===== config.mk =====
export PLATFORM = ihp-sg13g2
export DESIGN_NAME = dut_pred_pipe
export DESIGN_NICKNAME = d
export VERILOG_FILES = /design/src/rtl/dut_chk_pkg.sv /design/src/rtl/dut_pred_pipe.sv
export SDC_FILE = /design/constraint.sdc
export NUM_CORES = 1
export LEC_CHECK = 0
export ABC_AREA = 1
export BUFFER_PORTS_ARGS = -buffer_cell sg13g2_buf_2
export CAP_MARGIN = 0
export CORE_AREA = 24 24 87 90
export DETAILED_ROUTE_END_ITERATION = 8
export DIE_AREA = 0 0 111 114
export PLACE_DENSITY_LB_ADDON = 0.2
export SLEW_MARGIN = 15
export SYNTH_ARGS = -nofsm -noshare
export SYNTH_HDL_FRONTEND = slang
export SYNTH_SLANG_ARGS = --single-unit
export TNS_END_PERCENT = 30

===== constraint.sdc =====
create_clock -name clk -period 0.8 [get_ports clk]
set_input_delay 0.04 -clock clk [delete_from_list [all_inputs] [get_ports clk]]
set_output_delay 0.04 -clock clk [all_outputs]
set_load 0.1 [all_outputs]

===== src/rtl/dut_chk_pkg.sv =====
// Shared types and constants for the datapath response checker.
package dut_chk_pkg;

    localparam logic CMD_INC = 1'b0;
    localparam logic CMD_DEC = 1'b1;

    // Reference prediction width; the checker derives its own entry type from DATA_W.
    localparam int CHK_DATA_W = 8;

    typedef enum logic [1:0] {
        IDLE,
        RUN,
        DRAIN,
        FAIL
    } chk_state_t;

    typedef struct packed {
        logic                  valid;
        logic [CHK_DATA_W-1:0] exp;
        logic [CHK_DATA_W-1:0] addr;
    } pred_entry_t;

endpackage


===== src/rtl/dut_pred_pipe.sv =====
// LATENCY-deep prediction delay line; shifts every cycle, valid bits clearable.
module dut_pred_pipe
    import dut_chk_pkg::*;
#(
    parameter int  LATENCY = 1,
    parameter type entry_t = pred_entry_t
) (
    input  logic   clk,
    input  logic   rst,
    input  logic   clr_vld,
    input  entry_t push_entry,
    output entry_t out_entry,
    output logic   any_valid
);

    entry_t stage [LATENCY];

    always_ff @(posedge clk or negedge rst) begin
        if (!rst) begin
            for (int i = 0; i < LATENCY; i++) stage[i] <= '0;
        end else begin
            stage[0] <= push_entry;
            for (int i = 1; i < LATENCY; i++) stage[i] <= stage[i-1];
            // Payload may shift on, but nothing stays live after a clear.
            if (clr_vld) begin
                for (int i = 0; i < LATENCY; i++) stage[i].valid <= 1'b0;
            end
        end
    end

    always_comb begin
        any_valid = 1'b0;
        for (int i = 0; i < LATENCY; i++) any_valid = any_valid | stage[i].valid;
    end

    assign out_entry = stage[LATENCY-1];

endmodule


# Yosys cells after proc, flatten, opt, wreduce, memory -nomap -nowiden
# Cells that the tools add are included.
dict set report totals {
  ff_bits 17
  latchBits 0
  mem_bits_rw 0
  rom_bits 0
  input_bits 20
  out_inout_bits 18
  word_cells 4
  mem_count 0
}
dict set report op_classes {
  n_addsub 0
  multipliers 0
  n_div 0
  order_cmp 0
  n_eq_ne 0
  shifts 0
  mux 1
  bitwise_logic 0
  n_reduce_logical 0
}
# op count
set ops {}
lappend ops {{2-to-1 mux 1 bit} 1}

# Depth between registers and ports, before layout
dict set report depth {
  depth_word 1
  depth_mapped 2
  mapped_depth_nobuf 2
}

# Worst setup path before layout
# No wires, ideal clock.
dict set report synth_timing {
  path_kind {register -> output}
  startpoint {reg stage (netlist bit any_valid)}
  endpoint {out out_entry[16] (netlist name)}
  arrival_ns 0.860
  required_ns 0.760
  setup_slack_ns -0.100
  stages_incl_launch_ff 2
  path_buffers 1
  cell_sequence {dfrbpq_1 > buf_1}
}
# element line
set synth_lines {}
lappend synth_lines {{start, declared} dut_pred_pipe.sv:16} ;# entry_t stage [LATENCY];
lappend synth_lines {{end, declared} dut_pred_pipe.sv:12} ;# output entry_t out_entry,
# No word-level cell between the ends.

# Worst setup path after layout
dict set report layout_timing {
  startpoint {reg stage (netlist bit any_valid)}
  endpoint {out any_valid}
}
# element line
set layout_lines {}
lappend layout_lines {{end, declared} dut_pred_pipe.sv:13} ;# output logic any_valid
# No word-level cell between the ends.

==> impl_results.md <==
- Die width: 111 um
- Initial Utilization: a little under a quarter
- Final Hold Vio Count: 0
- Setup-failing EPs final: 0
- Worst Path Arrival: slightly below 0.6 ns
- Post-synthesis sequential area ratio: 97.0%
- Core area: approximately 3800 um2
- Compound-Gate Fraction of Synth Area: 0%
- # fillers: 240
- CP Cell Sequence: buf_2
- Metal4 wire length: 0 um
- Buf+Inv Stages, Crit Path: 1
- Critical path capture point: any_valid
- CP Depth: 1
- Simple-gate share of the synthesized area: under 10%
- WP data required: about 0.76 ns
- Final Util: between 40% and 50%
- Gpl congestion: around 0.52
- Pwr per Cell Area: around 1100 nW/um2
- GRT Util Overall: around 2.9%
- Metal2 wire length: ~1.7 mm
- Most common cell after layout, fill and taps aside: buf_2
- GRT Residual Overflow: 0
- Syn_area_per_cell: 42.9 um2
- Slowest Stage Delay on Critical Path: 0.21 ns
- Wire per inst: ~29 um
- Drt first pass iters: 2
- Outcome: complete, no violations
- Max-cap violations: 0
- Mux share of post-synthesis cell area: 0%
- Xor and xnor area share after synthesis: 0%
- Largest family of logic cells by synthesized area: buffers and inverters
- Final Max Slew Viols: 0
- Number of global-route vias before repair: roughly 380
- DPL Wire Length: between 1.5 and 2 mm
- Worst slew pin tran: ~0.22 ns
- Largest net degree at the start of global routing: 9
- Startpoint class of the critical path: flip-flop
- Synth cell types: 4
- Wire length on Metal3: about 720 um
- Detail Route Antenna Nets: 0
- Die area: roughly 13000 um2
- HP Class: in2async
- Largest fanout on the critical path: 2
- CTS HTree Levels: 2
- Vias: roughly 340
- Crit-path slowest cell: buf_2
- Most frequent cells in the layout: buf_2, dlygate4sd3_1, dfrbpq_1
- # hold bufs at CTS: 18
- Top delay family on crit path: buffers and inverters
- Crit. End Element: output pin
- Ys Warns: 1
- TritonCTS clock tree: done
- Setup bufs post-CTS: 0
- # Taps: 0
- Clk slew on worst S/H paths: 0.05 ns
- Initial antenna violation count: 0
- Setup Crit Path Kind: reg2out
- DRT iter0 DRCs: 7
- RSZ-0062 raised after global routing: false
- Critical Path Start: any_valid
- Slew headroom: between 90% and 100%
- Setup TNS: 0 ns
- Net count after synthesis: 40
- Max-fanout violation count: 0
- Post-Route WL: roughly 2.4 mm
- Ports: 38
- Min cycle time layout: 0.629 ns
- Die height: 114 um
- DR vias/cell: approximately 4
- Synthesized area: 858 um2
- Clock sink count: 17
- CTS resizes: 0
- Layout area overhead: 81.6%
- Share of cells above drive strength 1: a little over half
- Final Cycle Share: around four fifths
- # rows: 16
- Fin nets: ~100
- Fmax: about 1.6 GHz
- Flip-flop and latch count after synthesis: 17
- TritonCTS buffer count: 5
- Worst vdd ir: about 0.0044 V
- First-pass GRT wire length: between 3 and 4 mm
- I/O Buffers: 37
- Post-Syn Instances: 20
- Clk buf depth: 2
- P_leak: 153 nW
- Clock root cell: buf_2
- # DRC: 0
- Ant diodes: 0
[worst min-delay path by stage]
stage	start	to	slack [ns]	cells after the start
after floorplan	push_entry[0]	out_entry[0]	0.07	0
after global placement	push_entry[10]	out_entry[10]	0.13	1
after detailed placement	push_entry[15]	out_entry[15]	0.13	1
after CTS	rst	out_entry[5]	0.06	1
after global routing	rst	out_entry[7]	0.05	1
final	rst	out_entry[7]	0.07	1
[synthesized netlist by cell type]
| master | instances | area share [%] |
|---|---|---|
| buf_1 | 1 | 0.85 |
| dfrbpq_1 | 17 | 97 |
| inv_2 | 1 | 0.85 |
| nor2_2 | 1 | 1.3 |
[routing by layer]
metal / track usage (%) / up-vias / share of wire, %
Metal5: 0 / - / 0
Metal3: 3.38 / 0 / 29
Metal4: 0 / 0 / 0
Metal1: - / 200 / -
Metal2: 8.87 / 143 / 71
[cell type report]
type                    instances  area [um2]  share of cell area (%)
repair buffers                 57         646                    41.4
inverters                       1        7.26                   0.466
clock buffers                   5        45.4                    2.91
multi-input cells               1        10.9                   0.698
flip-flops and latches         17         833                    53.4
clock inverters                 3        16.3                    1.05
[kinds of logic after synthesis]
group                  after synthesis
DFF                                 17
buffers and inverters                2
and+or+nand+nor                      1
[power by group]
group	switching, W	internal (W)
sequential	0.00000572	0.00116
clock	0.000184	0.000135
combinational	0.000194	0.0000967
[registers in the layout, summed over array words and instances (netlist names)]
name / count
out_entry: 16
any_valid: 1
[metrics by stage]
step                setup WS [ns]  hold slack [ns]  power (W)  area (um2)  std cells
floorplan                 0.00742           0.0722    0.00134         860         20
global placement            0.346            0.132    0.00142        1200         58
detailed placement          0.337            0.131    0.00142        1200         58
CTS                         0.150           0.0593    0.00179        1560         84
global route                0.112           0.0519    0.00184        1560         84
finish                      0.171           0.0666    0.00177        1560         84
No activity file was read; power rests on OpenSTA's default activity.
